[src/rtl/hazard_stall_ctrl_pkg.sv]
// Shared types and constants for the stall/flush hazard controller.
// Holds the wait FSM state enum, register index width and x0 index.
package hazard_stall_ctrl_pkg;

    typedef enum logic {
        RUN      = 1'b0,
        MEM_WAIT = 1'b1
    } state_e;

    localparam int REG_W = 5;

    localparam logic [REG_W-1:0] X0_IDX = '0;

endpackage

[src/rtl/hazard_stall_ctrl_if.sv]
// Pipeline-side bundle for the stall/flush hazard controller.
// slave: controller side (hazard inputs in, stall/flush/status out).
// master: pipeline side (drives hazard inputs, observes controls).
interface hazard_stall_ctrl_if #(
    parameter int NUM_REGS = 32
);
    import hazard_stall_ctrl_pkg::*;

    logic             IssueD;
    logic             RegWriteD;
    logic [REG_W-1:0] RD_D;
    logic [REG_W-1:0] Rs1_D;
    logic [REG_W-1:0] Rs2_D;
    logic             RegWriteE;
    logic             LoadE;
    logic [REG_W-1:0] RD_E;
    logic             PCSrcE;
    logic             MemReqM;
    logic             MemReadyM;
    logic             RegWriteW;
    logic [REG_W-1:0] RD_W;

    logic                StallF;
    logic                StallD;
    logic                StallE;
    logic                StallM;
    logic                FlushD;
    logic                FlushE;
    logic                BubbleW;
    logic [NUM_REGS-1:0] PendingMask;
    logic                MemTimeout;
    logic                SbError;

    modport master (
        output IssueD, RegWriteD, RD_D, Rs1_D, Rs2_D,
        output RegWriteE, LoadE, RD_E, PCSrcE,
        output MemReqM, MemReadyM, RegWriteW, RD_W,
        input  StallF, StallD, StallE, StallM,
        input  FlushD, FlushE, BubbleW,
        input  PendingMask, MemTimeout, SbError
    );

    modport slave (
        input  IssueD, RegWriteD, RD_D, Rs1_D, Rs2_D,
        input  RegWriteE, LoadE, RD_E, PCSrcE,
        input  MemReqM, MemReadyM, RegWriteW, RD_W,
        output StallF, StallD, StallE, StallM,
        output FlushD, FlushE, BubbleW,
        output PendingMask, MemTimeout, SbError
    );

endinterface

[src/rtl/hazard_stall_ctrl_sb_counter.sv]
// Saturating up/down pending-write counter for one register.
// Ports: clk, rst, inc_i, dec_i, cnt_o (count), err_o (sticky over/underflow).
module sb_counter #(
    parameter int CNT_W = 2
) (
    input  logic             clk,
    input  logic             rst,
    input  logic             inc_i,
    input  logic             dec_i,
    output logic [CNT_W-1:0] cnt_o,
    output logic             err_o
);

    localparam logic [CNT_W-1:0] CNT_MAX = '1;

    logic [CNT_W-1:0] cnt_q;
    logic             err_q;

    always_ff @(posedge clk or posedge rst) begin
        if (rst) begin
            cnt_q <= '0;
            err_q <= 1'b0;
        end else begin
            case ({inc_i, dec_i})
                2'b10: begin
                    if (cnt_q == CNT_MAX) err_q <= 1'b1;
                    else                  cnt_q <= cnt_q + 1'b1;
                end
                2'b01: begin
                    if (cnt_q == '0) err_q <= 1'b1;
                    else             cnt_q <= cnt_q - 1'b1;
                end
                default: ;
            endcase
        end
    end

    assign cnt_o = cnt_q;
    assign err_o = err_q;

endmodule

[src/rtl/hazard_stall_ctrl.sv]
// Stall/flush generation for F/D/E/M plus pending-write scoreboard.
// Ports: clk, rst (async active-high), hz (slave side of the hazard bundle).
module hazard_stall_ctrl
    import hazard_stall_ctrl_pkg::*;
#(
    parameter int NUM_REGS = 32,
    parameter int CNT_W    = 2,
    parameter int WAIT_MAX = 255
) (
    input  logic               clk,
    input  logic               rst,
    hazard_stall_ctrl_if.slave hz
);

    localparam int WAIT_W = $clog2(WAIT_MAX + 1);
    localparam logic [WAIT_W-1:0] WMAX = WAIT_W'(WAIT_MAX);

    state_e            state_q;
    logic [WAIT_W-1:0] wait_q;
    logic              timeout_q;

    logic mem_wait;
    logic load_use;
    logic stall_fd, stall_em, flush_d, flush_e, bubble_w;

    assign mem_wait = hz.MemReqM & ~hz.MemReadyM;

    assign load_use = hz.LoadE & hz.RegWriteE
                    & (hz.RD_E != X0_IDX) & hz.IssueD
                    & ((hz.RD_E == hz.Rs1_D)
                     | (hz.RD_E == hz.Rs2_D));

    // Outputs are forced low while rst is high so a reset
    // during a wait drops the stalls without a clock edge.
    always_comb begin
        stall_fd = 1'b0;
        stall_em = 1'b0;
        flush_d  = 1'b0;
        flush_e  = 1'b0;
        bubble_w = 1'b0;
        if (!rst) begin
            if (mem_wait) begin
                stall_fd = 1'b1;
                stall_em = 1'b1;
                bubble_w = 1'b1;
            end else if (hz.PCSrcE) begin
                flush_d = 1'b1;
                flush_e = 1'b1;
            end else if (load_use) begin
                stall_fd = 1'b1;
                flush_e  = 1'b1;
            end
        end
    end

    assign hz.StallF  = stall_fd;
    assign hz.StallD  = stall_fd;
    assign hz.StallE  = stall_em;
    assign hz.StallM  = stall_em;
    assign hz.FlushD  = flush_d;
    assign hz.FlushE  = flush_e;
    assign hz.BubbleW = bubble_w;

    always_ff @(posedge clk or posedge rst) begin
        if (rst) begin
            state_q   <= RUN;
            wait_q    <= '0;
            timeout_q <= 1'b0;
        end else begin
            unique case (state_q)
                RUN: begin
                    if (mem_wait) state_q <= MEM_WAIT;
                end
                MEM_WAIT: begin
                    if (hz.MemReadyM) begin
                        state_q <= RUN;
                        wait_q  <= '0;
                    end else begin
                        if (wait_q != WMAX)
                            wait_q <= wait_q + 1'b1;
                        if (wait_q == WMAX - 1'b1)
                            timeout_q <= 1'b1;
                    end
                end
                default: state_q <= RUN;
            endcase
        end
    end

    assign hz.MemTimeout = timeout_q;

    logic [NUM_REGS-1:0] err;

    assign err[0]            = 1'b0;
    assign hz.PendingMask[0] = 1'b0;

    for (genvar r = 1; r < NUM_REGS; r++) begin : g_sb
        logic             inc;
        logic             dec;
        logic [CNT_W-1:0] cnt;

        assign inc = hz.IssueD & hz.RegWriteD
                   & (hz.RD_D == REG_W'(r))
                   & ~stall_fd & ~flush_e;
        assign dec = hz.RegWriteW
                   & (hz.RD_W == REG_W'(r))
                   & ~bubble_w;

        sb_counter #(.CNT_W(CNT_W)) u_cnt (
            .clk   (clk),
            .rst   (rst),
            .inc_i (inc),
            .dec_i (dec),
            .cnt_o (cnt),
            .err_o (err[r])
        );

        assign hz.PendingMask[r] = |cnt;
    end

    assign hz.SbError = |err;

endmodule

[src/flat_wrapper.sv]
// flat-port wrapper written by rule: the top's interface ports become plain ports
module hazard_stall_ctrl_flat import hazard_stall_ctrl_pkg::*;
#(
    parameter int NUM_REGS = 32,
    parameter int CNT_W    = 2,
    parameter int WAIT_MAX = 255
)
  (clk, rst, hz_IssueD, hz_RegWriteD, hz_RD_D, hz_Rs1_D, hz_Rs2_D, hz_RegWriteE, hz_LoadE, hz_RD_E, hz_PCSrcE, hz_MemReqM, hz_MemReadyM, hz_RegWriteW, hz_RD_W, hz_StallF, hz_StallD, hz_StallE, hz_StallM, hz_FlushD, hz_FlushE, hz_BubbleW, hz_PendingMask, hz_MemTimeout, hz_SbError);
  hazard_stall_ctrl_if #(.NUM_REGS(NUM_REGS)) hz_i ();
  input  logic clk;
  input  logic rst;
  input wire logic [$bits(hz_i.IssueD)-1:0] hz_IssueD;
  input wire logic [$bits(hz_i.RegWriteD)-1:0] hz_RegWriteD;
  input wire logic [$bits(hz_i.RD_D)-1:0] hz_RD_D;
  input wire logic [$bits(hz_i.Rs1_D)-1:0] hz_Rs1_D;
  input wire logic [$bits(hz_i.Rs2_D)-1:0] hz_Rs2_D;
  input wire logic [$bits(hz_i.RegWriteE)-1:0] hz_RegWriteE;
  input wire logic [$bits(hz_i.LoadE)-1:0] hz_LoadE;
  input wire logic [$bits(hz_i.RD_E)-1:0] hz_RD_E;
  input wire logic [$bits(hz_i.PCSrcE)-1:0] hz_PCSrcE;
  input wire logic [$bits(hz_i.MemReqM)-1:0] hz_MemReqM;
  input wire logic [$bits(hz_i.MemReadyM)-1:0] hz_MemReadyM;
  input wire logic [$bits(hz_i.RegWriteW)-1:0] hz_RegWriteW;
  input wire logic [$bits(hz_i.RD_W)-1:0] hz_RD_W;
  output wire logic [$bits(hz_i.StallF)-1:0] hz_StallF;
  output wire logic [$bits(hz_i.StallD)-1:0] hz_StallD;
  output wire logic [$bits(hz_i.StallE)-1:0] hz_StallE;
  output wire logic [$bits(hz_i.StallM)-1:0] hz_StallM;
  output wire logic [$bits(hz_i.FlushD)-1:0] hz_FlushD;
  output wire logic [$bits(hz_i.FlushE)-1:0] hz_FlushE;
  output wire logic [$bits(hz_i.BubbleW)-1:0] hz_BubbleW;
  output wire logic [$bits(hz_i.PendingMask)-1:0] hz_PendingMask;
  output wire logic [$bits(hz_i.MemTimeout)-1:0] hz_MemTimeout;
  output wire logic [$bits(hz_i.SbError)-1:0] hz_SbError;
  assign hz_i.IssueD = hz_IssueD;
  assign hz_i.RegWriteD = hz_RegWriteD;
  assign hz_i.RD_D = hz_RD_D;
  assign hz_i.Rs1_D = hz_Rs1_D;
  assign hz_i.Rs2_D = hz_Rs2_D;
  assign hz_i.RegWriteE = hz_RegWriteE;
  assign hz_i.LoadE = hz_LoadE;
  assign hz_i.RD_E = hz_RD_E;
  assign hz_i.PCSrcE = hz_PCSrcE;
  assign hz_i.MemReqM = hz_MemReqM;
  assign hz_i.MemReadyM = hz_MemReadyM;
  assign hz_i.RegWriteW = hz_RegWriteW;
  assign hz_i.RD_W = hz_RD_W;
  assign hz_StallF = hz_i.StallF;
  assign hz_StallD = hz_i.StallD;
  assign hz_StallE = hz_i.StallE;
  assign hz_StallM = hz_i.StallM;
  assign hz_FlushD = hz_i.FlushD;
  assign hz_FlushE = hz_i.FlushE;
  assign hz_BubbleW = hz_i.BubbleW;
  assign hz_PendingMask = hz_i.PendingMask;
  assign hz_MemTimeout = hz_i.MemTimeout;
  assign hz_SbError = hz_i.SbError;
  hazard_stall_ctrl #(.NUM_REGS(NUM_REGS), .CNT_W(CNT_W), .WAIT_MAX(WAIT_MAX)) u_core (.clk(clk), .rst(rst), .hz(hz_i));
endmodule
[config.mk]
export PLATFORM = asap7
export DESIGN_NAME = hazard_stall_ctrl_flat
export DESIGN_NICKNAME = d
export VERILOG_FILES = /design/src/rtl/hazard_stall_ctrl_pkg.sv /design/src/rtl/hazard_stall_ctrl_if.sv /design/src/rtl/hazard_stall_ctrl_sb_counter.sv /design/src/rtl/hazard_stall_ctrl.sv /design/src/flat_wrapper.sv
export SDC_FILE = /design/constraint.sdc
export NUM_CORES = 1
export LEC_CHECK = 0
export BUFFER_PORTS_ARGS = -buffer_cell BUFx4_ASAP7_75t_R
export CORE_ASPECT_RATIO = 1.75
export CORE_UTILIZATION = 55
export CORNER = TC
export CTS_BUF_LIST = BUFx16f_ASAP7_75t_R
export DETAILED_ROUTE_END_ITERATION = 12
export PLACE_DENSITY = 0.79
export SLEW_MARGIN = 0
export SYNTH_ARGS = -nofsm -noshare
export SYNTH_HDL_FRONTEND = slang
export SYNTH_SLANG_ARGS = --single-unit
[constraint.sdc]
# times in ps, capacitances in fF
create_clock -name clk -period 670 [get_ports clk]
set_clock_uncertainty 20 [all_clocks]
set_input_delay 134 -clock clk [delete_from_list [all_inputs] [get_ports clk]]
set_output_delay 134 -clock clk [all_outputs]
set_load 2 [all_outputs]
==> impl_metrics.ini, run 1 <==
[pwr]
p_per_area_nw_per_um2 = 4540
switching_power_w = 0.000190
power_leakage_nw = 90.8
pwr-share-clk_pct = 30.4
p_sw_share_pct = 34.7
combPwrFrac_pct = 28.6
ir_worst_vdd_uv = 3450
p_int_w = 0.000357
power_frac_seq_pct = 40.9

[timing]
worst_pin_slew_ps = 215
finalSetupViolations = 0
rsz0062_at_grt = false
timing.final.ws_setup_ps = 195
post-route-min-period_ps = 475
slew_headroom_pct = 32.8
fin_crit_sh_pct = 70.9
setup_tns_ps = 0
hold_viol = 0
slew_viol_final = 0
clock.fmax_mhz = 2110

[clocking]
clockBufferDepth = 2
cts_tree = done
clk_latency_ps = 51
numCtsBuffers = 9
htree_levels = 3
ctsResizeCount = 0
clk_pin_slew_ps = 16
ctsHoldBuffers = 0
postCtsSetupRepairBufs = 0
cts_sinks = 103
cts-root-buf = BUFx16f

[status]
outcome = complete, no violations

[synth]
syn-instance-count = 790
synth-seq-area-share_pct = 37.5
synth_area_um2 = 104
yosysWarnings = 1
ys_ff_latch = 103
ys_types = 40
post_synth.cell_area_avg_um2 = 0.132
synth_top_flop_cell = DFFASRHQNx1
async_reset_ff_share_pct = 100

[run]
drv_cap = 0

[worst_setup_path]
end_kind = output port
slowest_delay_ps = 46
path_buf_inv = 2
crit_fanout = 4
worstPathCellList = BUFx4 > XNOR2x2 > AND5x1 > OA21x2 > OA211x2 > BUFx4
critPathTopFamily = compound AO/OA/AOI/OAI gates
crit_path_frequent_cell = BUFx4
required_ps = 516
cp.arrival_ps = 321
startpoint_type = input pin
path_class = in -> out
critPathSlowestCell = AND5x1

[placed_design]
hpwl_um = 1690
port-buffer-count = 74
dp_cells = 1065
place_ws_ps = 191
gp_congestion = 0.556

[detailed_routing]
drtPass1Iterations = 3
routed_wl_um = 2180
wire_per_inst_um = 2.02
vias = 7837
m2_length_um = 694
ant_nets = 0
drc = 0
routed-wl-m4_um = 196
drt-initial-drc-count = 207
route.m3.wl_um = 1220
top_layer = M5
vias_per_cell = 7.26

[floorplanning]
row_count = 67
core_region_area_um2 = 188
die_area_um2 = 251
start_util_pct = 55.6
boundaryPins = 76
chipHeight_um = 20.2
fp.dieW_um = 12.4

[grt]
grt_pass1_wl_um = 3470
grt_max_degree = 63
grt_pass1_vias = 7245
grt.total_usage_pct = 10.7
overflow = 0

[hold_path]
hold_class = reg -> reg

[cells_and_area]
final_util_pct = 64.2
drive_above_1_share_pct = 23.8
area_growth_pct = 15.5
num-nets-final = 977
diodes = 0
finalNonFillerCells = 1080
-- cells by family (layout without fill, tap and decap cells) --
group	after synthesis	count (layout)	synth area share [%]
compound gates	207	207	23.1
xor+xnor	13	13	2.00
buf+inv	132	186	7.04
flops	103	103	37.5
other cells	2	104	0.0840
simple gates	333	333	30.3
-- synth_stat cells, drive strengths merged, types with 9 or more instances --
master	instances	area, um^2
AND3	53	4.64
NOR2	32	2.86
XNOR2	12	1.92
INV	96	4.20
AND4	25	2.57
OA211	22	2.57
OR3	49	4.29
NAND2	75	6.56
DFFASRHQN	103	39.0
BUF	36	3.13
AO21	34	2.97
NOR3	11	1.76
OA21	47	4.80
OAI21	57	6.65
OR4	20	2.04
OR5	9	1.05
AOI21	12	1.40
OR2	14	1.22
AO221	12	1.75
AND2	30	2.74
AND5	13	1.52
-- routing by layer --
metal  GRT usage, %  vias to the layer above
M1                -                     2996
M2             21.2                     4387
M3             24.3                      409
M4             3.09                       45
M5             3.05                        0
M6                0                        0
M7                0                        -
-- cell type report --
class                   count  area [um^2]
flip-flops and latches    103         39.0
clock inverters             6        0.394
tie cells                 104         4.55
clock buffers               9         2.89
multi-input cells         553         57.7
fillers                  1025         67.2
well taps                 134         3.91
inverters                  96         4.23
repair buffers             75         7.64
-- stage by stage --
step           power (W)  instance area [um^2]  hold WS [ps]
6_report        0.000547                   120          36.6
5_1_grt         0.000564                   120          37.6
4_1_cts         0.000548                   120          36.9
3_5_place_dp    0.000383                   117          35.9
3_3_place_gp    0.000380                   117          35.9
2_1_floorplan   0.000350                   109          33.7
-- final timing paths --
path / depth (start not counted) / endpoint / startpoint / slack [ps]
setup / recovery: 6 / hz_FlushE / hz_RD_E[0] / 195
min in group asynchronous: 2 / u_core.g_sb[19].u_cnt.cnt_o[1]$_DFFE_PP0P_ / rst / 107
hold reg to reg: 1 / u_core.hz.MemTimeout$_DFFE_PP0P_ / u_core.hz.MemTimeout$_DFFE_PP0P_ / 37
max in group asynchronous: 3 / u_core.g_sb[5].u_cnt.err_o$_DFFE_PP0P_ / rst / 363
hold / removal: 1 / u_core.hz.MemTimeout$_DFFE_PP0P_ / u_core.hz.MemTimeout$_DFFE_PP0P_ / 37
setup reg to reg: 7 / u_core.wait_q[6]$_DFFE_PP0P_ / u_core.wait_q[5]$_DFFE_PP0P_ / 349
-- state kept, by name (all words and copies together) (netlist names) --
register and count:
u_core.wait_q 8, u_core.g_sb.u_cnt.err_o 31, u_core.hz.MemTimeout 1, u_core.state_q 1, u_core.g_sb.u_cnt.cnt_o 62
-- power by group through the flow --
stage	sequential [W]	clock, W	combinational (W)
floorplan	0.000213	0	0.000138
global placement	0.000226	0	0.000154
detailed placement	0.000226	0	0.000156
CTS	0.000224	0.000167	0.000156
global route	0.000227	0.000172	0.000165
finish	0.000224	0.000166	0.000157
-- cell usage in the layout, fill, tap and decap left out, types with 2 or more instances in the layout --
master       netlist  final
OA33x2             2      2
AND2x2            28     28
AND4x1            24     24
INVx3              0      2
BUFx4              0     74
INVx1             96     96
NOR2x1            31     31
OR5x1              9      9
OR4x1             20     20
OA211x2           22     22
AO21x1            34     34
TIEHIx1            1    103
OA31x2             3      3
NAND3x1            2      2
AO32x1             2      2
NAND2x1           75     75
OAI21x1           57     57
BUFx16f            0      9
NOR3x1            11     11
XNOR2x2           12     12
AOI221x1           5      5
AOI211x1           5      5
AO221x1           12     12
AOI22x1            3      3
OA21x2            47     47
DFFASRHQNx1      103    103
AND5x1            13     13
AND2x4             2      2
OR2x2             14     14
OR3x1             49     49
AOI21x1           12     12
AND3x1            53     53
INVx2              0      3
No activity file was read; power rests on OpenSTA's default activity.
==> run 2: changes to the inputs <==
Settings changed: ABC_AREA set to 1.
Clock period 670 ps to 405 ps, I/O delays scaled along.
==> impl_metrics.ini, run 2 <==
[timing]
fin_crit_sh_pct = 98.9
slew_headroom_pct = 43.5
timing.final.ws_setup_ps = 4.57
slew_viol_final = 0
post-route-min-period_ps = 400
worst_pin_slew_ps = 181
rsz0062_at_grt = false
hold_viol = 0
finalSetupViolations = 0
clock.fmax_mhz = 2500

[clocking]
ctsResizeCount = 0
cts_sinks = 103
postCtsSetupRepairBufs = 0
cts-root-buf = BUFx16f
numCtsBuffers = 9
htree_levels = 3
cts_tree = done
clk_pin_slew_ps = 13
clockBufferDepth = 2
clk_latency_ps = 51
ctsHoldBuffers = 0

[worst_setup_path]
end_kind = output port
startpoint_type = input pin
path_class = in -> out
cp.arrival_ps = 299
crit_fanout = 12
required_ps = 304

[cells_and_area]
diodes = 0
final_common_cell = INVx1
drive_above_1_share_pct = 21.2
fillerInstances = 1133
final_util_pct = 66.7
num-nets-final = 1156
area_growth_pct = 18.7
largest_reg_flops = 62
layout_common_cells = INVx1, NAND2x1, DFFASRHQNx1, TIEHIx1, NOR2x1

[synth]
synth_top_flop_cell = DFFASRHQNx1
synthTopCellsByArea = DFFASRHQNx1, NAND2x1, AOI21x1, OAI21x1, NOR2x1
synthSimpleGateAreaFrac_pct = 35.2
ys_types = 32
yosysTopAreaCellShare_pct = 33.5
synth_comb_area_leader = simple AND/OR/NAND/NOR gates
async_reset_ff_share_pct = 100
synth-seq-area-share_pct = 33.5
synth_adder_area_share_pct = 0.902
syn-instance-count = 915
synth_top_area_cell = DFFASRHQNx1
yosysMostFrequentCell = INVx1
yosysWarnings = 1
ys_ff_latch = 103
synth_xor_area_share_pct = 4.78
synth_area_um2 = 116
post_synth.cell_area_avg_um2 = 0.127
synth_compound_area_share_pct = 18.2
ys_top_cells_by_count = INVx1, NAND2x1, DFFASRHQNx1

[placed_design]
gp_congestion = 0.568
port-buffer-count = 74
hpwl_um = 1790
place_ws_ps = -6.32

[grt]
grt_max_degree = 104
grt_pass1_vias = 7800
grt.total_usage_pct = 10.0
overflow = 0
grt_pass1_wl_um = 3600

[detailed_routing]
drt-initial-drc-count = 117
vias = 8051
wire_per_inst_um = 1.73
drtPass1Iterations = 4
routed_wl_um = 2190
drc = 0
vias_per_cell = 6.36
ant_nets = 0

[pwr]
p_total_w = 0.00104
ir_worst_vdd_uv = 4660
p_per_area_nw_per_um2 = 7500
power_leakage_nw = 111

[hold_path]
hold_class = reg -> reg

[status]
outcome = complete, no violations

[floorplanning]
start_util_pct = 56.2
row_count = 70
core_region_area_um2 = 207
boundaryPins = 76
fp.dieW_um = 13.0
chipHeight_um = 21.2
die_area_um2 = 276

[run]
drv_cap = 0
## run 2: through the flow
stage | hold slack (ps) | std cells | setup TNS (ps) | instance area (um^2)
final | 34.6 | 1265 | 0 | 138
after floorplan | 32.7 | 1017 | 0 | 121
after global placement | 34.9 | 1250 | 0 | 135
after detailed placement | 35.3 | 1250 | -30.7 | 135
after CTS | 34.9 | 1265 | 0 | 138
after global routing | 36.6 | 1265 | 0 | 138
## run 2: final timing paths
check | start | to | slack [ps] | cells past startpoint
setup / recovery | hz_RD_E[0] | hz_StallF | 5 | 8
hold / removal | u_core.g_sb[15].u_cnt.err_o$_DFFE_PP0P_ | u_core.g_sb[15].u_cnt.err_o$_DFFE_PP0P_ | 35 | 1
max in group asynchronous | rst | u_core.g_sb[27].u_cnt.err_o$_DFFE_PP0P_ | 240 | 3
setup reg to reg | u_core.wait_q[2]$_DFFE_PP0P_ | u_core.wait_q[5]$_DFFE_PP0P_ | 85 | 10
min in group asynchronous | rst | u_core.g_sb[26].u_cnt.cnt_o[0]$_DFFE_PP0P_ | 69 | 3
hold reg to reg | u_core.g_sb[15].u_cnt.err_o$_DFFE_PP0P_ | u_core.g_sb[15].u_cnt.err_o$_DFFE_PP0P_ | 35 | 1
## run 2: cell type report
| cell class | instances | area, um^2 | share of cell area, % |
|---|---|---|---|
| clock buffers | 9 | 2.89 | 2.09 |
| clock inverters | 6 | 0.394 | 0.285 |
| inverters | 148 | 6.81 | 4.93 |
| multi-input cells | 640 | 68.9 | 49.8 |
| flip-flops and latches | 103 | 39.0 | 28.3 |
| well taps | 140 | 4.08 | 2.95 |
| tie cells | 104 | 4.55 | 3.29 |
| repair buffers | 115 | 11.5 | 8.36 |
## run 2: cell families (layout without fill, tap and decap cells)
group / Yosys count / count (layout)
adders and majority gates: 8 / 8
other: 2 / 104
buffers and inverters: 170 / 278
and+or+nand+nor: 424 / 424
AOI/OAI and AO/OA: 174 / 174
DFF: 103 / 103
xor gates and xnor gates: 34 / 34
## run 2: routing by layer
metal  global-route usage [%]  wire length [um]
M2                       19.7               690
M3                       23.5              1290
M4                       2.97               183
M5                       1.86                32
M6                          0                 0
M7                          0                 0
## run 2: worst max-delay path, stage by stage
cell     delay (ps)
BUFx4            24
XNOR2x2          40
NAND3x1          19
NOR2x1           15
OAI21x1          19
OAI21x1          21
BUFx6f           29
BUFx4            40
## run 2: power breakdown
group	internal [W]	switching, W	leakage (nW)
logic	0.000151	0.000205	87.2
registers	0.000341	0.0000659	18.6
clock network	0.000157	0.000117	4.99
==> run 3: changes to the inputs <==
Settings changed: CORE_UTILIZATION 55 to 61, MAX_ROUTING_LAYER set to M5, PLACE_DENSITY 0.79 to 0.83.
Clock period 405 ps to 460 ps, I/O delays scaled along.
==> impl_metrics.ini, run 3 (same netlist as run 2, synthesis figures left out) <==
[pwr]
power_frac_seq_pct = 39.1
p_sw_share_pct = 37.8
p_per_area_nw_per_um2 = 6790
ir_worst_vdd_uv = 4220
p_int_w = 0.000570
power_leakage_nw = 105
switching_power_w = 0.000347
pwr-share-clk_pct = 27.0
combPwrFrac_pct = 33.8

[clocking]
ctsResizeCount = 0
clk_latency_ps = 51
ctsHoldBuffers = 0
htree_levels = 3
cts-root-buf = BUFx16f
numCtsBuffers = 9
clk_pin_slew_ps = 13
clockBufferDepth = 2
postCtsSetupRepairBufs = 0
cts_sinks = 103
cts_tree = done

[floorplanning]
row_count = 67
fp.dieW_um = 12.4
boundaryPins = 76
core_region_area_um2 = 188
chipHeight_um = 20.3
die_area_um2 = 252
start_util_pct = 62.1

[worst_setup_path]
crit_fanout = 11
regToRegStartpoint = u_core.wait_q[2]$_DFFE_PP0P_
end_kind = output port
critPathSlowestCell = BUFx4
cp.arrival_ps = 322
worst-r2r-cell-count = 10
r2r_slack_ps = 137
worstPathCellList = BUFx4 > XOR2x2 > NOR2x1 > INVx1 > NOR2x1 > OAI21x1 > AOI21x1 > BUFx3 > BUFx4
path_buf_inv = 4
slowest_delay_ps = 41
rr_endpoint = u_core.wait_q[5]$_DFFE_PP0P_
startpoint_type = input pin
path_class = in -> out
required_ps = 348
critPathLaunch = hz_RD_E[2]
critPathTopFamily = buffers and inverters

[detailed_routing]
drc = 0
wire_per_inst_um = 1.81
ant_nets = 0
drt-initial-drc-count = 149
drtPass1Iterations = 4
vias = 8010
routed_wl_um = 2220
vias_per_cell = 6.52

[grt]
grt.total_usage_pct = 14.5
grt_pass1_vias = 7757
grt_pass1_wl_um = 3610
grt_max_degree = 104
overflow = 0

[timing]
setup_tns_ps = 0
fin_hold_ws_ps = 34.5
rsz0062_at_grt = false
clock.fmax_mhz = 2310
fin_crit_sh_pct = 94.3
hold_viol = 0
finalSetupViolations = 0
timing.final.ws_setup_ps = 26.4
worst_pin_slew_ps = 179
slew_headroom_pct = 44.1
slew_viol_final = 0
post-route-min-period_ps = 434

[cells_and_area]
num-nets-final = 1125
area_growth_pct = 16.0
fin_area_um2 = 135
layout_common_cells = INVx1, NAND2x1, DFFASRHQNx1, TIEHIx1, NOR2x1
final_common_cell = INVx1
drive_above_1_share_pct = 19.0
largest_reg_flops = 62
diodes = 0

[placed_design]
place_ws_ps = 22.7
place_area_um2 = 132
hpwl_um = 1780
port-buffer-count = 74
gp_congestion = 0.632

[run]
drv_cap = 0

[hold_path]
hold_depth = 1
min_from = u_core.g_sb[18].u_cnt.err_o$_DFFE_PP0P_
holdPathEnd = u_core.g_sb[18].u_cnt.err_o$_DFFE_PP0P_
hold_class = reg -> reg

[status]
outcome = complete, no violations
-- run 3: power by group through the flow --
stage | Combinational, W | Sequential [W] | Clock, W
2_1_floorplan | 0.000235 | 0.000356 | 0
3_3_place_gp | 0.000308 | 0.000363 | 0
3_5_place_dp | 0.000311 | 0.000364 | 0
4_1_cts | 0.000312 | 0.000359 | 0.000249
5_1_grt | 0.000326 | 0.000363 | 0.000258
6_report | 0.000310 | 0.000359 | 0.000248
-- run 3: final cells by class --
class | count | area [um^2]
tap | 134 | 3.91
clock inverter | 7 | 0.510
fill | 1033 | 52.6
multi-input combinational | 640 | 68.9
tie | 104 | 4.55
timing repair buffer | 84 | 8.66
clock buffer | 9 | 2.89
inverter | 148 | 6.55
sequential | 103 | 39.0
-- run 3: worst max path at each step --
stage,to,depth (start not counted)
5_1_grt,hz_FlushE,9
4_1_cts,hz_FlushE,9
6_report,hz_FlushE,9
3_5_place_dp,u_core.g_sb[7].u_cnt.cnt_o[0]$_DFFE_PP0P_,13
3_3_place_gp,u_core.g_sb[7].u_cnt.cnt_o[0]$_DFFE_PP0P_,13
2_1_floorplan,u_core.g_sb[27].u_cnt.cnt_o[0]$_DFFE_PP0P_,12
-- run 3: metrics by stage --
| step | util, % | total power (W) | instances |
|---|---|---|---|
| 2_1_floorplan | - | 0.000591 | 1017 |
| 3_3_place_gp | 70.2 | 0.000671 | 1213 |
| 3_5_place_dp | 70.2 | 0.000675 | 1213 |
| 4_1_cts | 72.0 | 0.000920 | 1229 |
| 5_1_grt | 72.0 | 0.000947 | 1229 |
| 6_report | 72.0 | 0.000917 | 1229 |
-- run 3: layer usage --
metal	share of wire [%]	GRT usage, %	wire length (um)
M7	0	-	0
M4	8.3	2.74	184
M2	31	21.5	691
M3	58	26.2	1290
M6	0	-	0
M5	2.4	2.73	54
